**config.mk**
```make
export PLATFORM = asap7
export DESIGN_NAME = uart_tx_ctrl
export DESIGN_NICKNAME = d
export VERILOG_FILES = /design/src/rtl/serial_pkg.sv /design/src/rtl/counter8.sv /design/src/rtl/uart_tx_ctrl.sv
export SDC_FILE = /design/constraint.sdc
export NUM_CORES = 1
export LEC_CHECK = 0
export BUFFER_PORTS_ARGS = -buffer_cell BUFx4_ASAP7_75t_R
export CAP_MARGIN = 20
export CORE_ASPECT_RATIO = 1.5
export CORE_UTILIZATION = 29
export CORNER = WC
export DETAILED_ROUTE_END_ITERATION = 7
export GPL_ROUTABILITY_DRIVEN = 0
export HOLD_SLACK_MARGIN = 10.0
export MAX_ROUTING_LAYER = M5
export PLACE_DENSITY = 0.49
export SLEW_MARGIN = 20
export SYNTH_ARGS = -nofsm -noshare
export SYNTH_HDL_FRONTEND = slang
export SYNTH_SLANG_ARGS = --single-unit
```
**constraint.sdc**
```tcl
# times in ps, capacitances in fF
create_clock -name clk -period 972 [get_ports clk]
set_clock_uncertainty 20 [all_clocks]
set_input_delay 194.4 -clock clk [delete_from_list [all_inputs] [get_ports clk]]
set_output_delay 194.4 -clock clk [all_outputs]
set_load 0.5 [all_outputs]
```
**src/rtl/serial_pkg.sv**
```systemverilog
// Shared definitions for the serial I/O transmit and receive blocks.
package serial_pkg;

  localparam int unsigned DATA_BITS            = 8;
  localparam int unsigned DEFAULT_CLKS_PER_BIT = 434;

  typedef enum logic [1:0] {
    IDLE,
    START,
    DATA,
    STOP
  } tx_state_t;

endpackage

```
**src/rtl/counter8.sv**
```systemverilog
// Free-running 3-bit counter with synchronous clear and count enable.
module counter8 (
  input  logic       clk,
  input  logic       en,
  input  logic       rst,
  output logic [2:0] y
);

  always_ff @(posedge clk) begin
    if (rst) begin
      y <= 3'd0;
    end else if (en) begin
      y <= y + 3'd1;
    end
  end

endmodule

```
**src/rtl/uart_tx_ctrl.sv**
```systemverilog
// 8N1 transmit sequencer: accepts a byte on a valid/ready handshake and
// serialises it onto txd as start bit, 8 data bits LSB first, stop bit.
module uart_tx_ctrl
  import serial_pkg::*;
#(
  parameter int unsigned CLKS_PER_BIT = DEFAULT_CLKS_PER_BIT
) (
  input  logic                 clk,
  input  logic                 rst,
  input  logic [DATA_BITS-1:0] tx_data,
  input  logic                 tx_valid,
  output logic                 tx_ready,
  output logic                 txd,
  output logic                 busy,
  output logic                 tx_done
);

  localparam int unsigned CNT_W = (CLKS_PER_BIT > 1) ? $clog2(CLKS_PER_BIT) : 1;
  localparam logic [CNT_W-1:0] CNT_LAST = CNT_W'(CLKS_PER_BIT - 1);
  localparam logic [CNT_W-1:0] CNT_PRE  = CNT_W'(CLKS_PER_BIT - 2);
  localparam logic [2:0]       IDX_LAST = 3'(DATA_BITS - 1);

  tx_state_t            state;
  logic [CNT_W-1:0]     baud_cnt;
  logic [DATA_BITS-1:0] shreg;
  logic [2:0]           bit_idx;
  logic                 tick;
  logic                 accept;
  logic                 idx_en;
  logic                 idx_rst;

  assign tick    = (baud_cnt == CNT_LAST);
  assign accept  = tx_valid && tx_ready;
  assign idx_en  = (state == DATA) && tick;
  assign idx_rst = rst || accept;

  // Baud divider: parked at zero while idle so every frame starts aligned.
  always_ff @(posedge clk) begin
    if (rst || state == IDLE) begin
      baud_cnt <= '0;
    end else if (tick) begin
      baud_cnt <= '0;
    end else begin
      baud_cnt <= baud_cnt + CNT_W'(1);
    end
  end

  counter8 u_bit_idx (
    .clk (clk),
    .en  (idx_en),
    .rst (idx_rst),
    .y   (bit_idx)
  );

  // Frame sequencer; txd always carries the bit for the cycle after the edge.
  always_ff @(posedge clk) begin
    if (rst) begin
      state    <= IDLE;
      txd      <= 1'b1;
      tx_ready <= 1'b1;
      busy     <= 1'b0;
      tx_done  <= 1'b0;
      shreg    <= '0;
    end else begin
      tx_done <= 1'b0;
      case (state)
        IDLE: begin
          if (accept) begin
            shreg    <= tx_data;
            txd      <= 1'b0;
            tx_ready <= 1'b0;
            busy     <= 1'b1;
            state    <= START;
          end
        end
        START: begin
          if (tick) begin
            txd   <= shreg[0];
            state <= DATA;
          end
        end
        DATA: begin
          if (tick) begin
            shreg <= shreg >> 1;
            if (bit_idx == IDX_LAST) begin
              txd   <= 1'b1;
              state <= STOP;
            end else begin
              txd <= shreg[1];
            end
          end
        end
        STOP: begin
          // Registered pulse lands on the final stop-bit cycle.
          if (baud_cnt == CNT_PRE) begin
            tx_done <= 1'b1;
          end
          if (tick) begin
            tx_ready <= 1'b1;
            busy     <= 1'b0;
            state    <= IDLE;
          end
        end
        default: begin
          txd      <= 1'b1;
          tx_ready <= 1'b1;
          busy     <= 1'b0;
          state    <= IDLE;
        end
      endcase
    end
  end

endmodule

```
-- Yosys cells after proc, flatten, opt, wreduce, memory -nomap -nowiden
Index checks and enable logic that the tools add are counted.
W data, S select, Z words.
- $add $sub $neg: 2
- muxes and demuxes: 20
- equal/unequal tests: 11
- reductions and logical operators: 14
- bitwise gates (word level): 1
- operator list (operator ; count):
    $eq A9 B9 Y1 const B ; 2
    $mux W8 ; 2
    $pmux W8 S2 ; 1
    $mux W2 ; 5
    $add A9 B1 Y9 const B ; 1
    $mux W1 ; 8
    $ne A2 B2 Y1 const B ; 4
    $pmux W2 S4 ; 1
    $reduce_and A3 Y1 ; 2
    $reduce_and A5 Y1 ; 1
    $eq A2 B2 Y1 const B ; 2
    $pmux W1 S2 ; 2
    $reduce_and A4 Y1 ; 1
    $reduce_bool A2 Y1 ; 2
    $reduce_or A2 Y1 ; 2
    $add A3 B1 Y3 const B ; 1
    $eq A3 B3 Y1 const B ; 1
    $pmux W1 S3 ; 1
    $reduce_bool A3 Y1 ; 1
    $eq A2 B1 Y1 const B ; 1
    $logic_and A1 B1 Y1 ; 2
    $logic_not A2 Y1 ; 1
    $logic_or A1 B1 Y1 ; 2
    $ne A2 B1 Y1 const B ; 1
    $not A1 Y1 ; 1
- output and inout port bits: 4
- input port bits: 11
- register bits: 26

-- Longest topological paths before layout
Gate-level depths: netlist of the first run.
- depth after elaboration: 4
- gate-level depth with buffers: 8
- depth with buffers taken out: 5

-- Cells and area by module
A second synthesis of the first run with hierarchy kept.
- cell total of the unflattened synthesis: 151
- area, all modules: 20.266 µm²
- by module, submodules not included (module ; area each (µm²) ; sequential area each (µm²) ; cells each ; times used):
    uart_tx_ctrl ; 18.283 ; 6.707 ; 135 ; 1
    counter8 ; 1.983 ; 0.875 ; 16 ; 1

-- Least setup slack after synthesis of the first run
No wires, ideal clock.
- path type: input to register
- from: in tx_valid
- to: reg txd
- slack: 532.4 ps
- arrival: 389.6 ps
- cell stages on the path: 5
- data required time: 922.0 ps
- library setup time: 30.0 ps
- cells stage by stage: AND2x2 NAND3x1 BUFx2 OA211x2 AOI21x1
- cells in the longest elaborated chain, start to end: 3
- ends and longest elaborated chain (element ; RTL line ; RTL):
    from (decl) ; uart_tx_ctrl.sv:11 ; input logic tx_valid,
    $logic_and A1 B1 Y1 ; uart_tx_ctrl.sv:33 ; assign accept = tx_valid && tx_ready;
    $ne A2 B2 Y1 (no source line) ; n/a ;
    $reduce_and A4 Y1 (no source line) ; n/a ;
    to (signal assigned) ; uart_tx_ctrl.sv:78 ; txd <= shreg[0];
    to (signal assigned) ; uart_tx_ctrl.sv:89 ; txd <= shreg[1];
    to (decl) ; uart_tx_ctrl.sv:13 ; output logic txd,
No other way between the ends.
A chain may end at the register's enable or synchronous reset.

-- Worst setup path in the final report of the first run
- from: reg state[0]
- to: reg shreg[3]
- cells in the longest elaborated chain, start to end: 3
- ends and longest elaborated chain (element ; RTL line ; RTL):
    from (decl) ; uart_tx_ctrl.sv:23 ; tx_state_t state;
    from (signal assigned) ; uart_tx_ctrl.sv:58 ; state <= IDLE;
    from (signal assigned) ; uart_tx_ctrl.sv:73 ; state <= START;
    from (signal assigned) ; uart_tx_ctrl.sv:79 ; state <= DATA;
    $eq A2 B2 Y1 / $logic_not A2 Y1 (equally long branches) ; uart_tx_ctrl.sv:66 ; case (state)
    $ne A2 B2 Y1 (no source line) / $reduce_bool A2 Y1 (equally long branches) ; n/a ;
    $reduce_and A3 Y1 (no source line) ; n/a ;
    to (signal assigned) ; uart_tx_ctrl.sv:69 ; shreg <= tx_data;
    to (signal assigned) ; uart_tx_ctrl.sv:84 ; shreg <= shreg >> 1;
    to (decl) ; uart_tx_ctrl.sv:25 ; logic [DATA_BITS-1:0] shreg;
Parallel ways exist; a longest one is shown, timed or not.

==> flow_metrics.env, run 1 <==
export IMPL_powerDensity_nw_per_um2=2090
export IMPL_die_height_um=12.0
export IMPL_avgSynthCellArea_sq_um=0.133
export IMPL_grt_pass1_vias=1228
export IMPL_worst_setup_path_type="reg -> reg"
export IMPL_worstHoldPathType="reg -> reg"
export IMPL_relSlewSlack_pct=49.5
export IMPL_netlist_area_sq_um=19.5
export IMPL_drive_gt1_share_pct=30.8
export IMPL_use_m4_pct=1.05
export IMPL_worstSkewPairLatency_ps=76
export IMPL_hold_violations=0
export IMPL_dp_slack_ps=473
export IMPL_htree_levels=1
export IMPL_vias=1230
export IMPL_setup_viol=0
export IMPL_hpwl_um=246
export IMPL_cts_sinks=26
export IMPL_ant_nets=0
export IMPL_ys_ff_latch=26
export IMPL_busiest_layer="M3"
export IMPL_drt_iter0_drc=3
export IMPL_rsz0062_at_grt="no"
export IMPL_start_util_pct=30.2
export IMPL_tritoncts="done"
export IMPL_fillers=339
export IMPL_peakVddDrop_mv=0.525
export IMPL_cts_buffer_depth=2
export IMPL_fin_area_sq_um=22.5
export IMPL_cts_hold_buf=0
export IMPL_grt_pass1_wl_um=546
export IMPL_dr_pass1_iters=2
export IMPL_track_usage_pct=5.22
export IMPL_die_width_um=8.70
export IMPL_final_nets=168
export IMPL_r2r_start="state[0]"
export IMPL_critPathMaxFanout=19
export IMPL_synth_warnings=1
export IMPL_numPortBuffers=14
export IMPL_cts_root_buf="BUFx2"
export IMPL_cp_start_kind="register"
export IMPL_drt_m2_wl_um=129
export IMPL_utilization_pct=34.8
export IMPL_status="completed"
export IMPL_cts_buffers=3
export IMPL_io_pins=15
export IMPL_setup_tns_ps=0
export IMPL_area_delta_synth_final_pct=15.1
export IMPL_core_area_sq_um=64.6
export IMPL_arrival_ps=556
export IMPL_m4_length_um=11
export IMPL_cts_reportedPaths_clkPinSlew_ps=70
export IMPL_avgViaCountPerCell=5.39
export IMPL_seq_area_frac_synth_pct=38.9
export IMPL_hp_start="u_bit_idx.y[2]"
export IMPL_use_m3_pct=8.39
export IMPL_globalRoutem2Util_pct=8.16
export IMPL_yosys_area_top_type="DFFHQNx1"
export IMPL_yosys_top_cells_area="DFFHQNx1 (39%), AND3x1 (7.6%), NAND2x1 (7.2%)"
export IMPL_die_area_sq_um=105
export IMPL_wl_m3_um=169
export IMPL_drc=0
export IMPL_r2r_slack_ps=470
export IMPL_cts_setup_buffers=0
export IMPL_overflow=0
export IMPL_grt_max_degree=20
export IMPL_worstPathRequired_ps=1026
export IMPL_hold_depth=2
export IMPL_drv_slew=0
export IMPL_synth_top_area_share_pct=38.9
export IMPL_yosysUniqueCellTypes=25
export IMPL_fin_crit_sh_pct=51.6
export IMPL_diodes=0
export IMPL_wire_per_inst_um=1.42
export IMPL_maxCapViolCount=0
export IMPL_syn_nets=158
export IMPL_wirelength_um=324
export IMPL_final_setup_worst_slack_ps=470
export IMPL_reg2regPathDepth=5
export IMPL_tightest_slew_ps=162
export IMPL_leakagePower_uw=0.242
export IMPL_end_kind="register"
export IMPL_period_minus_slack_ps=502
export IMPL_regArea_sq_um=7.58
export IMPL_synthCells=147
export IMPL_place_area_sq_um=22.1
export IMPL_p_total_uw=46.9
export IMPL_r2r_end="shreg[3]"
export IMPL_cts_resized=0
export IMPL_max_freq_ghz=1.99
export IMPL_multiInputGateArea_sq_um=10.5
export IMPL_rows=36
export IMPL_hold_end="u_bit_idx.y[2]"
## worst max-delay path, cell delays in order (launching register included)
cell and delay (ps):
DFFHQNx1 135, INVx4 27, OR2x2 77, OR5x1 137
NAND2x2 64, AOI211x1 37
## metal layers
metal | up-vias | share of wire (%)
M7 | - | 0
M6 | 0 | 0
M5 | 0 | 4.3
M4 | 14 | 3.4
M3 | 33 | 52
M2 | 658 | 40
M1 | 525 | -
## synth_stat cells
| cell type | instances |
|---|---|
| AND2x2 | 9 |
| AND3x1 | 17 |
| AND4x1 | 1 |
| AO21x1 | 3 |
| AO32x1 | 1 |
| AOI211x1 | 7 |
| AOI21x1 | 3 |
| BUFx2 | 5 |
| BUFx4f | 1 |
| BUFx6f | 3 |
| DFFHQNx1 | 26 |
| INVx1 | 10 |
| INVx4 | 1 |
| NAND2x1 | 16 |
| NAND2x2 | 1 |
| NAND3x1 | 1 |
| NOR2x1 | 4 |
| OA211x2 | 2 |
| OA21x2 | 9 |
| OAI21x1 | 4 |
| OR2x2 | 4 |
| OR3x1 | 6 |
| OR4x1 | 6 |
| OR5x1 | 3 |
| XOR2x2 | 4 |
## cell usage in the layout, fill, tap and decap left out, drive strengths merged
cell,n
OR2,4
XOR2,4
OA21,9
AOI21,3
AO21,3
OA211,2
OR3,6
NOR2,4
AOI211,7
OR4,6
NAND2,17
INV,11
AND2,9
AND3,17
BUF,18
OR5,3
DFFHQN,26
AND4,1
NAND3,1
OAI21,4
AO32,1
## how the worst max path moves through the flow
stage / startpoint / slack (ps) / cells past startpoint / endpoint
2_1_floorplan: tx_valid / 532 / 5 / txd
3_3_place_gp: tx_valid / 477 / 5 / shreg[7]
3_5_place_dp: tx_valid / 473 / 5 / shreg[7]
4_1_cts: state[0] / 464 / 5 / shreg[2]
5_1_grt: state[0] / 447 / 5 / shreg[2]
6_report: state[0] / 470 / 5 / shreg[3]
## flip-flops by register name (all words and copies together), names as in the netlist
name and flops:
baud_cnt 9, busy 1, shreg 8, state 2, tx_done 1, tx_ready 1
txd 1, u_bit_idx.y 3
## final cells by class
| cell class | instances | area share, % |
|---|---|---|
| inverter | 11 | 2.34 |
| sequential | 26 | 33.8 |
| timing repair buffer | 14 | 6.36 |
| clock buffer | 4 | 1.49 |
| multi-input combinational | 101 | 46.7 |
| tap | 72 | 9.35 |
## where the power goes
part           switching, uW  internal, uW  total [uW]
combinational           3.35          4.25        7.77
sequential              1.11          26.6        27.7
clock                   7.48          3.96        11.4
total                   11.9          34.8        46.9
## cells by family (layout without fill, tap and decap cells)
logic type                Yosys count  count (layout)  synth area share [%]
AOI/OAI and AO/OA                  29              29                  18.3
xor gates and xnor gates            4               4                  3.29
buffers and inverters              20              29                  7.40
DFF                                26              26                  38.9
and+or+nand+nor                    68              68                  32.1
## metrics by stage
stage	cells	hold WS (ps)
2_1_floorplan	147	73.2
3_3_place_gp	224	76.5
3_5_place_dp	224	77.5
4_1_cts	228	78.3
5_1_grt	228	80.9
6_report	228	77.1
Power figures use the tool's default switching activity.
==> run 2, diff against run 1 <==
clock period = 497 ps   (was 972 ps; I/O delays follow)
==> run 2 against run 1 <==
Combinational power increased by 110%. First-iteration DRC count rose to 6.3 times the previous value. Setup slack worse by 440 ps. Cell area increased by 1.3%. Total power rose by 95%. Final cell count up 1.8%. Non-clock buffer count rose by 4. Die area unchanged. Largest power group unchanged. Highest routed layer unchanged.
==> flow_metrics.env, run 2 (synthesis results as in run 1) <==
export IMPL_fin_crit_sh_pct=93.9
export IMPL_diodes=0
export IMPL_start_util_pct=30.2
export IMPL_die_area_sq_um=105
export IMPL_worst_setup_path_type="reg -> reg"
export IMPL_period_minus_slack_ps=466
export IMPL_worstHoldPathType="in -> reg"
export IMPL_drc=0
export IMPL_cts_sinks=26
export IMPL_worstSkewPairLatency_ps=74
export IMPL_ant_nets=0
export IMPL_arrival_ps=521
export IMPL_hpwl_um=250
export IMPL_wire_per_inst_um=1.40
export IMPL_grt_pass1_wl_um=552
export IMPL_rows=36
export IMPL_final_nets=172
export IMPL_powerDensity_nw_per_um2=4020
export IMPL_grt_pass1_vias=1249
export IMPL_r2r_start="baud_cnt[2]"
export IMPL_hp_start="rst"
export IMPL_grt_max_degree=18
export IMPL_htree_levels=1
export IMPL_cts_buffer_depth=2
export IMPL_startpoint="baud_cnt[2]"
export IMPL_worstPathRequired_ps=551
export IMPL_maxCapViolCount=0
export IMPL_avgViaCountPerCell=5.28
export IMPL_critPathMaxFanout=11
export IMPL_cts_hold_buf=0
export IMPL_io_pins=15
export IMPL_drive_gt1_share_pct=32.5
export IMPL_cts_reportedPaths_clkPinSlew_ps=66
export IMPL_hold_end="state[0]"
export IMPL_tightest_slew_ps=162
export IMPL_die_height_um=12.0
export IMPL_setup_viol=0
export IMPL_vias=1226
export IMPL_cts_root_buf="BUFx2"
export IMPL_numPortBuffers=14
export IMPL_final_common_cell="DFFHQNx1"
export IMPL_max_freq_ghz=2.14
export IMPL_largest_register="baud_cnt"
export IMPL_hold_depth=2
export IMPL_largest_reg_flops=9
export IMPL_rsz0062_at_grt="no"
export IMPL_setup_tns_ps=0
export IMPL_peakVddDrop_mv=1.10
export IMPL_relSlewSlack_pct=49.5
export IMPL_overflow=0
export IMPL_leakagePower_uw=0.247
export IMPL_top_regs="baud_cnt: 9 flops, shreg: 8 flops, u_bit_idx.y: 3 flops"
export IMPL_r2r_end="shreg[4]"
export IMPL_cts_setup_buffers=0
export IMPL_status="completed"
export IMPL_drt_iter0_drc=19
export IMPL_wirelength_um=325
export IMPL_fillers=326
export IMPL_hold_violations=0
export IMPL_drv_slew=0
export IMPL_dr_pass1_iters=2
export IMPL_reg2regPathDepth=5
export IMPL_r2r_slack_ps=31
export IMPL_tritoncts="done"
export IMPL_die_width_um=8.70
export IMPL_track_usage_pct=5.25
export IMPL_cp_start_kind="register"
export IMPL_area_delta_synth_final_pct=16.6
export IMPL_layout_common_cells="DFFHQNx1 (26), AND3x1 (17), NAND2x1 (16), BUFx4 (14), INVx1 (10)"
export IMPL_end_kind="register"
export IMPL_p_total_uw=91.5
export IMPL_core_area_sq_um=64.6
export IMPL_cts_buffers=3
export IMPL_cts_resized=0
[run 2: changes by cell type in the layout (fill, tap and decap cells not counted)]
cell	delta
BUFx2	+4
[run 2: area by class of cell]
cell class / instances / area, sq um / area share (%)
multi-input combinational: 101 / 10.5 / 46.1
sequential: 26 / 7.58 / 33.3
tap: 72 / 2.10 / 9.23
timing repair buffer: 18 / 1.72 / 7.56
inverter: 11 / 0.525 / 2.31
clock buffer: 4 / 0.335 / 1.47
[run 2: worst max-delay path by stage]
stage / to / cells after the start / slack [ps]
6_report: shreg[4] / 5 / 31
3_5_place_dp: shreg[1] / 5 / 44
3_3_place_gp: shreg[3] / 5 / 51
4_1_cts: shreg[2] / 5 / 31
2_1_floorplan: baud_cnt[8] / 5 / 84
5_1_grt: shreg[6] / 5 / 15
[run 2: through the flow]
| step | cells | util [%] | hold WS [ps] | instance area (sq um) | setup slack [ps] |
|---|---|---|---|---|---|
| finish | 232 | 35.2 | 35.5 | 22.7 | 30.5 |
| global route | 232 | 35.2 | 28.2 | 22.7 | 15.1 |
| CTS | 232 | 35.2 | 31.4 | 22.7 | 30.5 |
| detailed placement | 228 | 34.7 | 78.7 | 22.4 | 44.2 |
| global placement | 228 | 34.7 | 76.1 | 22.4 | 51.4 |
| floorplan | 147 | - | 73.2 | 19.5 | 83.8 |
[run 2: worst max-delay path, stage by stage (launching register included)]
cell and delay [ps]:
DFFHQNx1 110, INVx1 20, OR4x1 78, OR5x1 133
NAND2x2 64, AOI211x1 36
[run 2: routing by layer]
layer  global-route usage [%]  wire length (um)  up-vias
M1                          -                 -      533
M5                       1.82                14        0
M4                       1.13                10       13
M7                          -                 0        -
M6                          -                 0        0
M2                       7.90               123      654
M3                       8.62               177       26
[run 2: power breakdown]
part | leakage [uW] | internal, uW | switching [uW]
clock | 0.00471 | 7.74 | 14.3
combinational | 0.173 | 8.53 | 7.25
sequential | 0.0697 | 51.9 | 1.52
==> run 3, diff against run 2 <==
PLACE_DENSITY = default   (was 0.49)
==> run 3 against run 2 <==
Via count is 0.41% higher. Critical path depth stayed put. Combinational power hardly changed. Setup slack better by 3.1 ps. Register-to-register slack better by 3 ps. Hold slack worse by 0.56 ps. Sequential cell count stayed put. Sequential share of layout area stayed put. Maximum frequency is 0.67% higher. Cell area stayed put. First-iteration DRC count is 110% higher. Critical path type unchanged.
==> flow_metrics.env, run 3 (synthesis results as in run 1) <==
export IMPL_fin_crit_sh_pct=93.2
export IMPL_hpwl_um=230
export IMPL_overflow=0
export IMPL_dp_slack_ps=44.1
export IMPL_cts_hold_buf=0
export IMPL_diodes=0
export IMPL_worstSkewPairLatency_ps=75
export IMPL_die_area_sq_um=105
export IMPL_grt_pass1_vias=1279
export IMPL_hold_violations=0
export IMPL_worstHoldPathType="in -> reg"
export IMPL_worstPathRequired_ps=551
export IMPL_powerDensity_nw_per_um2=4030
export IMPL_maxCapViolCount=0
export IMPL_wirelength_um=305
export IMPL_drt_iter0_drc=39
export IMPL_setup_viol=0
export IMPL_dr_pass1_iters=2
export IMPL_drv_slew=0
export IMPL_max_freq_ghz=2.16
export IMPL_avgViaCountPerCell=5.31
export IMPL_leakagePower_uw=0.247
export IMPL_ant_nets=0
export IMPL_cts_reportedPaths_clkPinSlew_ps=68
export IMPL_io_pins=15
export IMPL_critPathMaxFanout=11
export IMPL_fillers=347
export IMPL_status="completed"
export IMPL_tritoncts="done"
export IMPL_cts_buffer_depth=2
export IMPL_end_kind="register"
export IMPL_drive_gt1_share_pct=32.5
export IMPL_arrival_ps=517
export IMPL_rows=36
export IMPL_whs_ps=35.0
export IMPL_die_width_um=8.70
export IMPL_numPortBuffers=14
export IMPL_final_setup_worst_slack_ps=33.6
export IMPL_tightest_slew_ps=157
export IMPL_cts_resized=0
export IMPL_cts_setup_buffers=0
export IMPL_vias=1231
export IMPL_largest_reg_flops=9
export IMPL_final_nets=172
export IMPL_layout_common_cells="DFFHQNx1 (26), AND3x1 (17), NAND2x1 (16), BUFx4 (14), INVx1 (10)"
export IMPL_core_area_sq_um=64.6
export IMPL_top_regs="baud_cnt: 9 flops, shreg: 8 flops, u_bit_idx.y: 3 flops"
export IMPL_drc=0
export IMPL_htree_levels=1
export IMPL_peakVddDrop_mv=1.02
export IMPL_track_usage_pct=4.91
export IMPL_setup_tns_ps=0
export IMPL_final_common_cell="DFFHQNx1"
export IMPL_worst_setup_path_type="reg -> reg"
export IMPL_largest_register="baud_cnt"
export IMPL_relSlewSlack_pct=50.8
export IMPL_rsz0062_at_grt="no"
export IMPL_die_height_um=12.0
export IMPL_cp_start_kind="register"
export IMPL_grt_pass1_wl_um=534
export IMPL_cts_buffers=3
export IMPL_area_delta_synth_final_pct=16.6
export IMPL_cts_root_buf="BUFx2"
export IMPL_wire_per_inst_um=1.31
export IMPL_start_util_pct=30.2
export IMPL_cts_sinks=26
export IMPL_grt_max_degree=18
export IMPL_period_minus_slack_ps=463
[run 3: layout make-up]
cell class	count	area [sq um]	area share [%]
clock buffers	4	0.335	1.47
inverters	11	0.525	2.31
multi-input cells	101	10.5	46.1
flip-flops and latches	26	7.58	33.3
well taps	72	2.10	9.23
repair buffers	18	1.72	7.56
[run 3: final timing paths]
kind / from / to / slack (ps) / cells past startpoint
max: baud_cnt[2] / shreg[0] / 34 / 5
min reg2reg: u_bit_idx.y[2] / u_bit_idx.y[2] / 75 / 2
min: rst / state[0] / 35 / 2
max reg2reg: baud_cnt[2] / shreg[0] / 34 / 5
[run 3: power by group]
part	leakage, uW	switching (uW)	internal (uW)
clock network	0.00471	14.5	7.75
logic	0.173	7.16	8.53
registers	0.0697	1.46	51.9
total	0.247	23.1	68.2
[run 3: per-layer routing]
layer / GRT usage, % / routed length (um)
M2: 8.24 / 134
M3: 7.93 / 153
M4: 0.742 / 7
M5: 1.23 / 9
M6: - / 0
M7: - / 0
[run 3: critical path, stage by stage (launching register included)]
cell	delay (ps)
DFFHQNx1	109
INVx1	20
OR4x1	77
OR5x1	131
NAND2x2	63
AOI211x1	38
[run 3: metrics by stage]
stage	power, uW	instances	instance area (sq um)	util, %
4_1_cts	92.5	232	22.7	35.2
3_3_place_gp	71.5	228	22.4	34.7
2_1_floorplan	68.0	147	19.5	-
3_5_place_dp	71.4	228	22.4	34.7
5_1_grt	94.7	232	22.7	35.2
6_report	91.6	232	22.7	35.2
